[config.mk]
export PLATFORM = ihp-sg13g2
export DESIGN_NAME = fft_frame_ctrl
export DESIGN_NICKNAME = d
export VERILOG_FILES = /design/src/rtl/fft_ctrl_pkg.sv /design/src/rtl/fft_pts_fifo.sv /design/src/rtl/fft_frame_ctrl.sv
export SDC_FILE = /design/constraint.sdc
export NUM_CORES = 1
export LEC_CHECK = 0
export ABC_AREA = 1
export BUFFER_PORTS_ARGS = -buffer_cell sg13g2_buf_2
export CORE_MARGIN = 22
export CORE_UTILIZATION = 50
export CTS_CLUSTER_DIAMETER = 50
export CTS_CLUSTER_SIZE = 5
export DETAILED_ROUTE_END_ITERATION = 10
export GPL_ROUTABILITY_DRIVEN = 1
export PLACE_DENSITY = 0.83
export SYNTH_ARGS = -nofsm -noshare
export SYNTH_HDL_FRONTEND = slang
export SYNTH_SLANG_ARGS = --single-unit
[constraint.sdc]
create_clock -name clk_clk -period 2.1 [get_ports clk_clk]
set_input_delay 0.42 -clock clk_clk [delete_from_list [all_inputs] [get_ports clk_clk]]
set_output_delay 0.42 -clock clk_clk [all_outputs]
set_load 0.005 [all_outputs]
[src/rtl/fft_ctrl_pkg.sv]
// fft_ctrl_pkg: shared definitions for the FM_FFT frame sequencer.
//   PTS_W      - width of the FFT points field
//   state_t    - sequencer FSM encoding
//   npts_legal - true for the frame sizes the FFT core supports (8/16/32/64)
package fft_ctrl_pkg;

  localparam int PTS_W = 7;

  typedef enum logic {
    IDLE   = 1'b0,
    STREAM = 1'b1
  } state_t;

  function automatic logic npts_legal(input logic [PTS_W-1:0] n);
    return (n == PTS_W'(8))  || (n == PTS_W'(16)) ||
           (n == PTS_W'(32)) || (n == PTS_W'(64));
  endfunction

endpackage

[src/rtl/fft_pts_fifo.sv]
// fft_pts_fifo: small FIFO of frame sizes, one entry per frame that has
// started on the sink but not yet finished on the source.
//   clk, rst - clock, synchronous active-high reset
//   push/din - enqueue a frame size (ignored when full)
//   pop      - drop the head entry (ignored when empty)
//   head     - oldest entry (stale when empty)
module fft_pts_fifo #(
  parameter int DEPTH = 2,
  parameter int W     = 7
) (
  input  logic         clk,
  input  logic         rst,
  input  logic         push,
  input  logic         pop,
  input  logic [W-1:0] din,
  output logic [W-1:0] head
);

  localparam int AW = (DEPTH > 1) ? $clog2(DEPTH) : 1;
  localparam int CW = $clog2(DEPTH + 1);
  localparam logic [AW-1:0] LAST = AW'(DEPTH - 1);
  localparam logic [CW-1:0] FULL = CW'(DEPTH);

  logic [W-1:0]  mem [DEPTH];
  logic [AW-1:0] wr_ptr, rd_ptr;
  logic [CW-1:0] count;
  logic          do_push, do_pop;

  assign do_push = push && (count != FULL);
  assign do_pop  = pop && (count != '0);
  assign head    = mem[rd_ptr];

  always_ff @(posedge clk) begin
    if (do_push) mem[wr_ptr] <= din;
  end

  always_ff @(posedge clk) begin
    if (rst) begin
      wr_ptr <= '0;
      rd_ptr <= '0;
      count  <= '0;
    end else begin
      if (do_push) wr_ptr <= (wr_ptr == LAST) ? '0 : wr_ptr + 1'b1;
      if (do_pop)  rd_ptr <= (rd_ptr == LAST) ? '0 : rd_ptr + 1'b1;
      case ({do_push, do_pop})
        2'b10:   count <= count + 1'b1;
        2'b01:   count <= count - 1'b1;
        default: count <= count;
      endcase
    end
  end

endmodule

[src/rtl/fft_frame_ctrl.sv]
// fft_frame_ctrl: cuts the demodulator I/Q stream into N-point frames for
// the FFT sink, caps frames in flight, and snoops the FFT source to count
// finished frames and flag framing errors.
//   clk_clk, reset_reset       - clock, synchronous active-high reset
//   enable, cfg_npts, cfg_inverse - frame start control, sampled in IDLE
//   smp_*                      - input sample stream (valid/ready)
//   fft_sink_*                 - combinational sink path to the FFT core
//   fft_source_*               - snooped FFT output handshake
//   frames_sent/frames_done/inflight/cfg_err/src_err - registered status
module fft_frame_ctrl #(
  parameter int DW           = 18,
  parameter int PTS_W        = 7,
  parameter int MAX_INFLIGHT = 2,
  parameter int CNT_W        = 16,
  localparam int IW          = $clog2(MAX_INFLIGHT + 1)
) (
  input  logic                  clk_clk,
  input  logic                  reset_reset,
  input  logic                  enable,
  input  logic [PTS_W-1:0]      cfg_npts,
  input  logic                  cfg_inverse,
  input  logic                  smp_valid,
  output logic                  smp_ready,
  input  logic [2*DW-1:0]       smp_data,
  output logic                  fft_sink_valid,
  input  logic                  fft_sink_ready,
  output logic [1:0]            fft_sink_error,
  output logic                  fft_sink_startofpacket,
  output logic                  fft_sink_endofpacket,
  output logic [2*DW+PTS_W:0]   fft_sink_data,
  input  logic                  fft_source_valid,
  input  logic                  fft_source_ready,
  input  logic [1:0]            fft_source_error,
  input  logic                  fft_source_startofpacket,
  input  logic                  fft_source_endofpacket,
  output logic [CNT_W-1:0]      frames_sent,
  output logic [CNT_W-1:0]      frames_done,
  output logic [IW-1:0]         inflight,
  output logic                  cfg_err,
  output logic                  src_err
);
  import fft_ctrl_pkg::*;

  localparam logic [IW-1:0] MAX_IF = IW'(MAX_INFLIGHT);

  state_t           state, state_nxt;
  logic [PTS_W-1:0] npts_q, in_cnt, out_cnt, head_npts, head_last;
  logic             inv_q;
  logic             start, cfg_bad, sink_beat, sink_eop_beat;
  logic             src_beat, src_eop, src_dec, src_viol;

  assign fft_sink_error = 2'b00;

  // ---------------- sink sequencer ----------------
  always_ff @(posedge clk_clk) begin
    if (reset_reset) state <= IDLE;
    else             state <= state_nxt;
  end

  always_comb begin
    state_nxt              = state;
    start                  = 1'b0;
    cfg_bad                = 1'b0;
    fft_sink_valid         = 1'b0;
    smp_ready              = 1'b0;
    fft_sink_startofpacket = 1'b0;
    fft_sink_endofpacket   = 1'b0;
    fft_sink_data          = '0;
    case (state)
      IDLE: begin
        if (enable) begin
          if (!npts_legal(cfg_npts)) begin
            cfg_bad = 1'b1;
          end else if (inflight < MAX_IF) begin
            start     = 1'b1;
            state_nxt = STREAM;
          end
        end
      end
      STREAM: begin
        fft_sink_valid         = smp_valid;
        smp_ready              = fft_sink_ready;
        fft_sink_data          = {smp_data, npts_q, inv_q};
        fft_sink_startofpacket = (in_cnt == '0);
        fft_sink_endofpacket   = (in_cnt == npts_q - 1'b1);
        // enable is not looked at here: a started frame always completes
        if (smp_valid && fft_sink_ready && fft_sink_endofpacket)
          state_nxt = IDLE;
      end
      default: state_nxt = IDLE;
    endcase
  end

  assign sink_beat     = fft_sink_valid && fft_sink_ready;
  assign sink_eop_beat = sink_beat && fft_sink_endofpacket;

  always_ff @(posedge clk_clk) begin
    if (reset_reset) begin
      npts_q <= '0;
      inv_q  <= 1'b0;
      in_cnt <= '0;
    end else if (start) begin
      npts_q <= cfg_npts;
      inv_q  <= cfg_inverse;
      in_cnt <= '0;
    end else if (sink_beat) begin
      in_cnt <= fft_sink_endofpacket ? '0 : in_cnt + 1'b1;
    end
  end

  // Frame sizes are queued at frame start so the source monitor always
  // knows the length of the frame it is currently watching.
  fft_pts_fifo #(
    .DEPTH (MAX_INFLIGHT),
    .W     (PTS_W)
  ) u_pts_fifo (
    .clk  (clk_clk),
    .rst  (reset_reset),
    .push (start),
    .pop  (src_eop),
    .din  (cfg_npts),
    .head (head_npts)
  );

  // ---------------- source monitor ----------------
  assign src_beat  = fft_source_valid && fft_source_ready;
  assign src_eop   = src_beat && fft_source_endofpacket;
  assign src_dec   = src_eop && (inflight != '0);
  assign head_last = head_npts - 1'b1;

  assign src_viol = src_beat && (
      ( fft_source_startofpacket && (out_cnt != '0))      ||
      (!fft_source_startofpacket && (out_cnt == '0))      ||
      ( fft_source_endofpacket   && (out_cnt != head_last)) ||
      (!fft_source_endofpacket   && (out_cnt == head_last)) ||
      (fft_source_error != 2'b00)                         ||
      ( fft_source_endofpacket   && (inflight == '0)));

  always_ff @(posedge clk_clk) begin
    if (reset_reset) begin
      frames_sent <= '0;
      frames_done <= '0;
      inflight    <= '0;
      cfg_err     <= 1'b0;
      src_err     <= 1'b0;
      out_cnt     <= '0;
    end else begin
      if (sink_eop_beat) frames_sent <= frames_sent + 1'b1;
      if (src_eop)       frames_done <= frames_done + 1'b1;
      // sink and source EOP together cancel out
      if (sink_eop_beat && !src_dec)      inflight <= inflight + 1'b1;
      else if (!sink_eop_beat && src_dec) inflight <= inflight - 1'b1;
      if (cfg_bad)  cfg_err <= 1'b1;
      if (src_viol) src_err <= 1'b1;
      if (src_beat) out_cnt <= fft_source_endofpacket ? '0 : out_cnt + 1'b1;
    end
  end

endmodule

==> results of run 1 <==
Yosys cell counts (2+ instances only):
cell and count:
nand2_2 7, nor3_2 5, nor2b_2 5, buf_4 3
buf_2 2, xor2_1 3, nor2_2 3, xnor2_1 22
a21oi_1 26, nor2_1 70, and2_1 3, nor3_1 41
nand4_1 7, nand2_1 132, inv_1 112, nor2b_1 10
nand2b_1 5, nand3_1 14, nor4_1 3, o21ai_1 31
dfrbpq_1 78, buf_1 14, and3_1 2
cells by family after synthesis:
family	Yosys count
XOR/XNOR	25
AND/OR/NAND/NOR	308
AO/OA/AOI/OAI	57
flip-flops	78
other	2
buffers and inverters	132
registers in the layout (all words and copies together), names as in the netlist, 2 cells and up, named ones only:
register and count:
frames_done 16, frames_sent 16, u_pts_fifo.mem 14, in_cnt 7, npts_q 7, out_cnt 7, inflight 2, u_pts_fifo.count 2
power breakdown:
group,switching (uW),internal [uW]
sequential,9.97,2060
clock,380,576
combinational,134,89.2
total,524,2720
worst max-delay path: cells and delay by family, from the launching register on:
kind | cells | cell delay, ns
xor gates and xnor gates | 1 | 0.09
buffers and inverters | 1 | 0.10
DFF | 1 | 0.21
and+or+nand+nor | 7 | 0.78
worst min-delay path by stage:
stage | end | start | cells past startpoint | slack [ns]
final | inv_q$_SDFFE_PP0P_ | cfg_inverse | 3 | 0.26
after global routing | inv_q$_SDFFE_PP0P_ | cfg_inverse | 3 | 0.24
after CTS | inv_q$_SDFFE_PP0P_ | cfg_inverse | 3 | 0.24
after detailed placement | u_pts_fifo.mem[1][0]$_DFFE_PP_ | u_pts_fifo.mem[1][0]$_DFFE_PP_ | 1 | 0.27
after global placement | u_pts_fifo.mem[0][0]$_DFFE_PP_ | u_pts_fifo.mem[0][0]$_DFFE_PP_ | 1 | 0.27
after floorplan | u_pts_fifo.mem[0][2]$_DFFE_PP_ | u_pts_fifo.mem[0][2]$_DFFE_PP_ | 2 | 0.26
per-layer routing:
metal,share of wire,up-vias,global-route usage
Metal5,0,-,0
Metal4,0.025,0,0
Metal3,0.44,81,0.124
Metal2,0.54,1788,0.205
Metal1,-,2309,-
cell type report:
| class | count | area [um^2] | share of cell area |
|---|---|---|---|
| Clock buffer | 17 | 392 | 0.0381 |
| Clock inverter | 2 | 10.9 | 0.00106 |
| Inverter | 113 | 621 | 0.0604 |
| Multi-Input combinational cell | 390 | 3420 | 0.333 |
| Sequential cell | 78 | 3820 | 0.372 |
| Tie cell | 80 | 581 | 0.0565 |
| Timing Repair Buffer | 163 | 1430 | 0.140 |
what timing repair did:
action,in CTS,in global routing
endpoints found under the setup margin,0,1
gates resized for setup,0,1
setup buffers,0,1
hold endpoints to repair,0,0
per-stage QoR:
stage | util | std cells | setup WS [ns]
finish | 0.652 | 843 | 0.158
global route | 0.652 | 843 | 0.0125
CTS | 0.652 | 842 | 0.109
detailed placement | 0.626 | 823 | 0.262
global placement | 0.626 | 823 | 0.300
floorplan | - | 680 | 0.512
==> run summary, run 1 <==
wl on Metal2 = 9110 um
share of layout cells above drive strength 1 = 0.210
critical path data arrival time = 1.52 ns
violated checks = max-fanout violations
max-fanout violation count = 1
Primary FF master, synth = dfrbpq_1
multiplexer share of the synthesized area = 0
worst r2r src = npts_q[1]$_SDFFE_PP0P_
DIE WIDTH = 171 um
wire per inst = 20.2 um
Final GP Congestion = 0.617
Setup TNS Final = 0 ns
CTS Buffer Depth = 2
Clock Sinks = 78
Critical Path Most Common Cell = nor2_1
core area = 0.0157 mm^2
Hold WC Path Type = input port to flip-flop
post-layout min period = 1.94 ns
Post-DP HPWL = 14200 um
Metal4 wire length = 420 um
CTS root buf = buf_4
Max stage delay on crit path = 0.21 ns
CTS buffer count = 17
reported max-cap violation count = 0
CP Class = flip-flop to output pin
Die Y-Extent = 171 um
RSZ-0062 raised after global routing = false
Synth Area per Inst = 13.3 um^2
fin crit share = 0.925
DRT Wirelength = 17000 um
Pwr Total = 3250 uW
CTS clk-pin slew, worst paths = 0.03 ns
worst-path cell with the longest stage delay = dfrbpq_1
total die area = 0.0291 mm^2
Slew Limit Fails = 0
cts hold-fix bufs = 0
critical path, cell by cell = nor2_2 > nand3b_1 > nand2b_1 > nor2_1 > xnor2_1 > nor3_2 > nand2_2 > nor2_1 > buf_2
vias in the first global route = 4274
H-Tree Depth = 4
Antenna Diode Count = 0
CTS tree = built
Critical Path End Type = output pin
r2r worst-path depth = 14
Yosys warning total = 1
LEAKAGE = 0.386 uW
vias per std cell = 4.96
status = complete, but fails checks
Yosys reg bits = 78
Pwr Density = 316 mW/mm^2
worst-path fanout max = 4
fillcell total = 839
Seq/Total Area, Yosys = 0.476
tap cells = 0
post-route ant nets = 0
port buffer count = 138
I/O Pins = 141
placed inst area = 0.00986 mm^2
clk_skew = 0.00266 ns
commonest cells after routing, fill and taps aside = 138 x buf_2, 132 x nand2_1, 114 x inv_1, 78 x dfrbpq_1, 78 x tiehi
post-synthesis simple-gate area fraction = 0.315
Overflow after GRT = 0
initial core utilization = 0.510
DR vias = 4178
drt drc = 0
Setup violations, final = 0
DRT iter0 DRCs = 192
largest net degree at the start of global routing = 17
cell count after synthesis = 602
FMAX = 0.515 GHz
maximum VDD drop = 6.99 mV
synth-to-layout area growth = 28.0%
compound-gate portion of the synthesized area = 0.0644
most common cell after layout, fill and taps aside = buf_2
Yosys cell types = 27
xor and xnor area share after synthesis = 0.0452
Final Hold Viols = 0
drt pass-1 iters = 4
CP Launch Type = flip-flop
CP required = 1.68 ns
Yosys top cell by area = dfrbpq_1
FF-to-FF End = frames_sent[5]$_SDFFE_PP0P_
Critical Path Start = npts_q[1]$_SDFFE_PP0P_
total track usage = 0.0799
largest family of logic cells by synthesized area = simple AND/OR/NAND/NOR gates
FP Rows = 33
worst setup path end = fft_sink_endofpacket
initial antenna violation count = 0
Worst-Margin Slew = 0.302 ns
first-pass GRT wire length = 26900 um
Clk Latency, worst-skew pair = 0.33 ns
Design Area, Final = 0.0103 mm^2
headroom to the max-slew limit = 0.879
Metal3 WL = 7460 um
NumNets Final = 898
Mapped Area = 0.00803 mm^2
dominant cells by area after synthesis = dfrbpq_1 48%, nand2_1 12%, inv_1 7.6%, nor2_1 6.3%, nor3_1 4.6%
R2R setup slack = 0.25 ns
Yosys top cell area share = 0.476
Worst Hold Slack = 0.255 ns
Power figures use the tool's default switching activity.
==> run 2, diff against run 1 <==
Settings changed: SETUP_SLACK_MARGIN set to 0.3.
==> run 2 against run 1 <==
  * The run still ends with max-fanout violations unresolved
  * Register-to-register slack gained 0.16 ns
  * Clock skew is essentially flat
  * Worst hold slack improved by 0.00095 ns
  * Count of clock-buffer cells in the layout did not move
  * Critical path type unchanged
  * Critical endpoint unchanged
  * Highest routed layer unchanged
==> run summary, run 2 (same netlist as run 1, synthesis figures left out) <==
status = complete, but fails checks
violated checks = max-fanout violations
initial antenna violation count = 0
fraction of power consumed by combinational cells = 0.070
H-Tree Depth = 4
Pwr Total = 3260 uW
max-fanout violation count = 1
DIE WIDTH = 171 um
RSZ-0062 raised after global routing = true
maximum VDD drop = 12.2 mV
clk_skew = 0.00278 ns
critical path, cell by cell = nor2_2 > nand3b_1 > nand2b_1 > xnor2_1 > and2_1 > nor3_2 > nand2_2 > nor2_2 > buf_2
CP Class = flip-flop to output pin
CP required = 1.68 ns
core area = 0.0157 mm^2
Metal4 wire length = 391 um
sequential power share = 0.635
DRT iter0 DRCs = 184
drt drc = 0
vias per std cell = 4.93
share of layout cells above drive strength 1 = 0.228
CTS clk-pin slew, worst paths = 0.03 ns
post-route ant nets = 0
CP Launch Type = flip-flop
total die area = 0.0291 mm^2
wl on Metal2 = 9370 um
CTS Buffer Depth = 2
headroom to the max-slew limit = 0.881
tap cells = 0
net load switching power = 528 uW
Worst-Margin Slew = 0.298 ns
Critical Path Most Common Cell = nor2_2
vias in the first global route = 4288
Slew Limit Fails = 0
Clock Sinks = 78
internal power = 2730 uW
initial core utilization = 0.510
synth-to-layout area growth = 29.6%
LEAKAGE = 0.380 uW
Pwr Density = 313 mW/mm^2
reported max-cap violation count = 0
drt pass-1 iters = 5
DRT Wirelength = 17300 um
Hold WC Path Type = input port to flip-flop
Setup violations, final = 0
Setup TNS Final = 0 ns
Clk pwr share = 0.294
most common cell after layout, fill and taps aside = buf_2
post-layout min period = 1.81 ns
Final Hold Viols = 0
Die Y-Extent = 171 um
commonest cells after routing, fill and taps aside = 144 x buf_2, 131 x nand2_1, 113 x inv_1, 78 x tiehi, 74 x dfrbpq_1
CTS root buf = buf_4
total track usage = 0.0803
Max stage delay on crit path = 0.19 ns
largest registers = frames_done (16), frames_sent (16), u_pts_fifo.mem (14)
port buffer count = 138
DR vias = 4213
Post-DP HPWL = 14200 um
cts hold-fix bufs = 0
sw frac = 0.162
worst-path cell with the longest stage delay = dfrbpq_2
Antenna Diode Count = 0
NumNets Final = 909
critical path data arrival time = 1.39 ns
Overflow after GRT = 0
largest net degree at the start of global routing = 17
CTS buffer count = 17
FMAX = 0.552 GHz
I/O Pins = 141
first-pass GRT wire length = 27000 um
Metal3 WL = 7510 um
fin crit share = 0.863
Critical Path End Type = output pin
CTS tree = built
Worst Hold Slack = 0.256 ns
worst-path fanout max = 2
Clk Latency, worst-skew pair = 0.33 ns
Final GP Congestion = 0.617
wire per inst = 20.2 um
FP Rows = 33
R2R setup slack = 0.41 ns
run 2: power by group through the flow:
stage | clock, uW | sequential, uW | combinational [uW]
final | 959 | 2070 | 229
after global routing | 1040 | 2070 | 263
after CTS | 984 | 2070 | 220
after detailed placement | 0 | 2090 | 219
after global placement | 0 | 2090 | 212
after floorplan | 0 | 2080 | 144
run 2: area by class of cell:
type                            count  area, um^2
Clock buffer                       17         392
Clock inverter                      2        10.9
Fill cell                         831        5340
Inverter                          113         622
Multi-Input combinational cell    390        3440
Sequential cell                    78        3830
Tie cell                           80         581
Timing Repair Buffer              174        1530
run 2: final timing paths:
| path | startpoint | to | cells after the start |
|---|---|---|---|
| setup / recovery | npts_q[1]$_SDFFE_PP0P_ | fft_sink_endofpacket | 9 |
| hold / removal | cfg_inverse | inv_q$_SDFFE_PP0P_ | 3 |
| setup reg to reg | npts_q[1]$_SDFFE_PP0P_ | frames_sent[8]$_SDFFE_PP0P_ | 13 |
| hold reg to reg | u_pts_fifo.mem[1][0]$_DFFE_PP_ | u_pts_fifo.mem[1][0]$_DFFE_PP_ | 1 |
run 2: worst max-delay path, delay by kind of cell, from the launching register on:
kind	cells	cell delay, ns
xor gates and xnor gates	1	0.14
buffers and inverters	1	0.09
DFF	1	0.19
and+or+nand+nor	7	0.63
run 2: per-stage QoR:
| stage | area (um^2) | cells | worst slack, ns | utilization |
|---|---|---|---|---|
| finish | 10400 | 854 | 0.289 | 0.661 |
| global route | 10400 | 854 | 0.168 | 0.661 |
| CTS | 10300 | 846 | 0.257 | 0.654 |
| detailed placement | 9860 | 823 | 0.262 | 0.626 |
| global placement | 9860 | 823 | 0.300 | 0.626 |
| floorplan | 8590 | 680 | 0.512 | - |
run 2: per-layer routing:
| metal | GRT usage | share of wire |
|---|---|---|
| Metal5 | 0 | 0 |
| Metal4 | 0 | 0.023 |
| Metal3 | 0.124 | 0.43 |
| Metal2 | 0.207 | 0.54 |
run 2: repair_timing:
item,in CTS,in global routing
setup buffers,4,8
gates resized for setup,5,14
setup endpoints to repair,25,36
pin swaps,2,5
gates cloned,0,0
==> run 3, diff against run 2 <==
Settings changed: PLACE_DENSITY 0.83 to 0.86.
==> run 3 against run 2 <==
  * The run still ends with max-fanout violations unresolved
  * Count of clock-buffer cells in the layout did not move
  * Largest cell class unchanged
  * Total power rose by 0.15%
  * Combinational power barely moved
  * Critical path depth did not move
  * Sequential power barely moved
  * Via count fell by 2.9%
==> run summary, run 3 (same netlist as run 1, synthesis figures left out) <==
wire per inst = 19.5 um
CTS tree = built
hold path start = cfg_inverse
Metal4 wire length = 225 um
violated checks = max-fanout violations
port buffer count = 138
R2R setup slack = 0.42 ns
Die Y-Extent = 171 um
CP Class = flip-flop to output pin
cts hold-fix bufs = 0
post-route ant nets = 0
vias per std cell = 4.81
Final Hold Viols = 0
core area = 0.0157 mm^2
max-fanout violation count = 1
Critical Path Most Common Cell = nor2_2
headroom to the max-slew limit = 0.917
Setup TNS Final = 0 ns
DRT iter0 DRCs = 153
commonest cells after routing, fill and taps aside = 141 x buf_2, 132 x nand2_1, 113 x inv_1, 78 x tiehi, 75 x dfrbpq_1
DR vias = 4092
RSZ-0062 raised after global routing = true
reported max-cap violation count = 0
Setup violations, final = 0
clk_skew = 0.00751 ns
largest registers = frames_done (16), frames_sent (16), u_pts_fifo.mem (14)
most common cell after layout, fill and taps aside = buf_2
worst r2r src = npts_q[0]$_SDFFE_PP0P_
Critical Path End Type = output pin
first-pass GRT wire length = 25400 um
initial core utilization = 0.510
Worst-Margin Slew = 0.208 ns
Max stage delay on crit path = 0.20 ns
CP Launch Type = flip-flop
DRT Wirelength = 16600 um
DIE WIDTH = 171 um
NumNets Final = 906
worst path bufs/invs = 1
Final GP Congestion = 0.581
post-layout min period = 1.82 ns
WHS Path Cells = 3
CTS Buffer Depth = 2
initial antenna violation count = 0
FF-to-FF End = in_cnt[3]$_SDFFE_PP0P_
maximum VDD drop = 5.14 mV
wl on Metal2 = 9510 um
kind of cell adding the most delay to the critical path = simple AND/OR/NAND/NOR gates
setup ws final = 0.275 ns
Clock Sinks = 78
CTS buffer count = 17
drt drc = 0
max layer used = Metal4
CTS clk-pin slew, worst paths = 0.04 ns
Pwr Density = 314 mW/mm^2
synth-to-layout area growth = 29.5%
Post-DP HPWL = 13700 um
total track usage = 0.0758
vias in the first global route = 4126
FP Rows = 33
Critical Path Start = npts_q[0]$_SDFFE_PP0P_
share of layout cells above drive strength 1 = 0.226
status = complete, but fails checks
FMAX = 0.548 GHz
Antenna Diode Count = 0
largest net degree at the start of global routing = 17
Slew Limit Fails = 0
tap cells = 0
fin crit share = 0.869
LEAKAGE = 0.379 uW
worst-path fanout max = 4
I/O Pins = 141
pre-CTS setup slack = 0.245 ns
worst-path cell with the longest stage delay = dfrbpq_2
critical path data arrival time = 1.40 ns
CTS root buf = buf_4
Overflow after GRT = 0
drt pass-1 iters = 4
total die area = 0.0291 mm^2
Clk Latency, worst-skew pair = 0.34 ns
Metal3 WL = 6820 um
H-Tree Depth = 4
CP required = 1.68 ns
Worst Hold Path EP = inv_q$_SDFFE_PP0P_
Hold WC Path Type = input port to flip-flop
r2r worst-path depth = 14
critical path, cell by cell = nor2_2 > nand3b_1 > nand2b_2 > xnor2_1 > and2_1 > nor3_2 > nand2_2 > nor2_2 > buf_2
[run 3: what timing repair did]
action                                  4_1_cts  5_1_grt
pin swaps                                     3        5
cloned                                        0        0
setup buffers                                 4        6
endpoints found under the setup margin        2       31
resized for setup                             7        9
[run 3: power by group]
part	switching, uW	internal, uW	total [uW]
Sequential	10.7	2060	2070
Combinational	137	92.4	230
Clock	385	577	962
Total	534	2730	3260
[run 3: area by class of cell]
type / count / area [um^2]
fillers: 845 / 5350
flip-flops and latches: 78 / 3830
multi-input cells: 390 / 3440
repair buffers: 171 / 1520
inverters: 113 / 622
tie cells: 80 / 581
clock buffers: 17 / 392
clock inverters: 2 / 10.9
[run 3: through the flow]
step	total power (uW)	cell area [um^2]	instances	hold WS [ns]	util
floorplan	2230	8590	680	0.256	-
global placement	2300	9850	822	0.266	0.626
detailed placement	2310	9850	822	0.268	0.626
CTS	3270	10300	845	0.252	0.654
global route	3360	10400	851	0.240	0.660
finish	3260	10400	851	0.255	0.660
[run 3: worst max path at each step]
stage                                           endpoint  slack [ns]  cells past startpoint
after floorplan             frames_done[15]$_SDFFE_PP0P_        0.51                     14
after global placement      frames_done[15]$_SDFFE_PP0P_        0.31                     15
after detailed placement  u_pts_fifo.mem[0][3]$_DFFE_PP_        0.24                     11
after CTS                           fft_sink_endofpacket        0.28                      9
after global routing                fft_sink_endofpacket        0.15                      9
final                               fft_sink_endofpacket        0.28                      9
[run 3: per-layer routing]
layer	GRT usage	vias to the layer above
Metal5	0	-
Metal4	0	0
Metal3	0.116	56
Metal2	0.197	1712
Metal1	-	2324
[run 3: worst reg2reg max path, stage delays in order, from the launching register on]
cell and delay [ns]:
dfrbpq_2 0.20, nor2_2 0.06, nand3b_1 0.13, nand2b_2 0.17, xnor2_1 0.12, and2_1 0.10
nor3_2 0.08, nand2_2 0.07, buf_1 0.09, nor2_2 0.16, inv_4 0.05, buf_2 0.12
nand3_1 0.06, buf_4 0.12, nor3_1 0.04
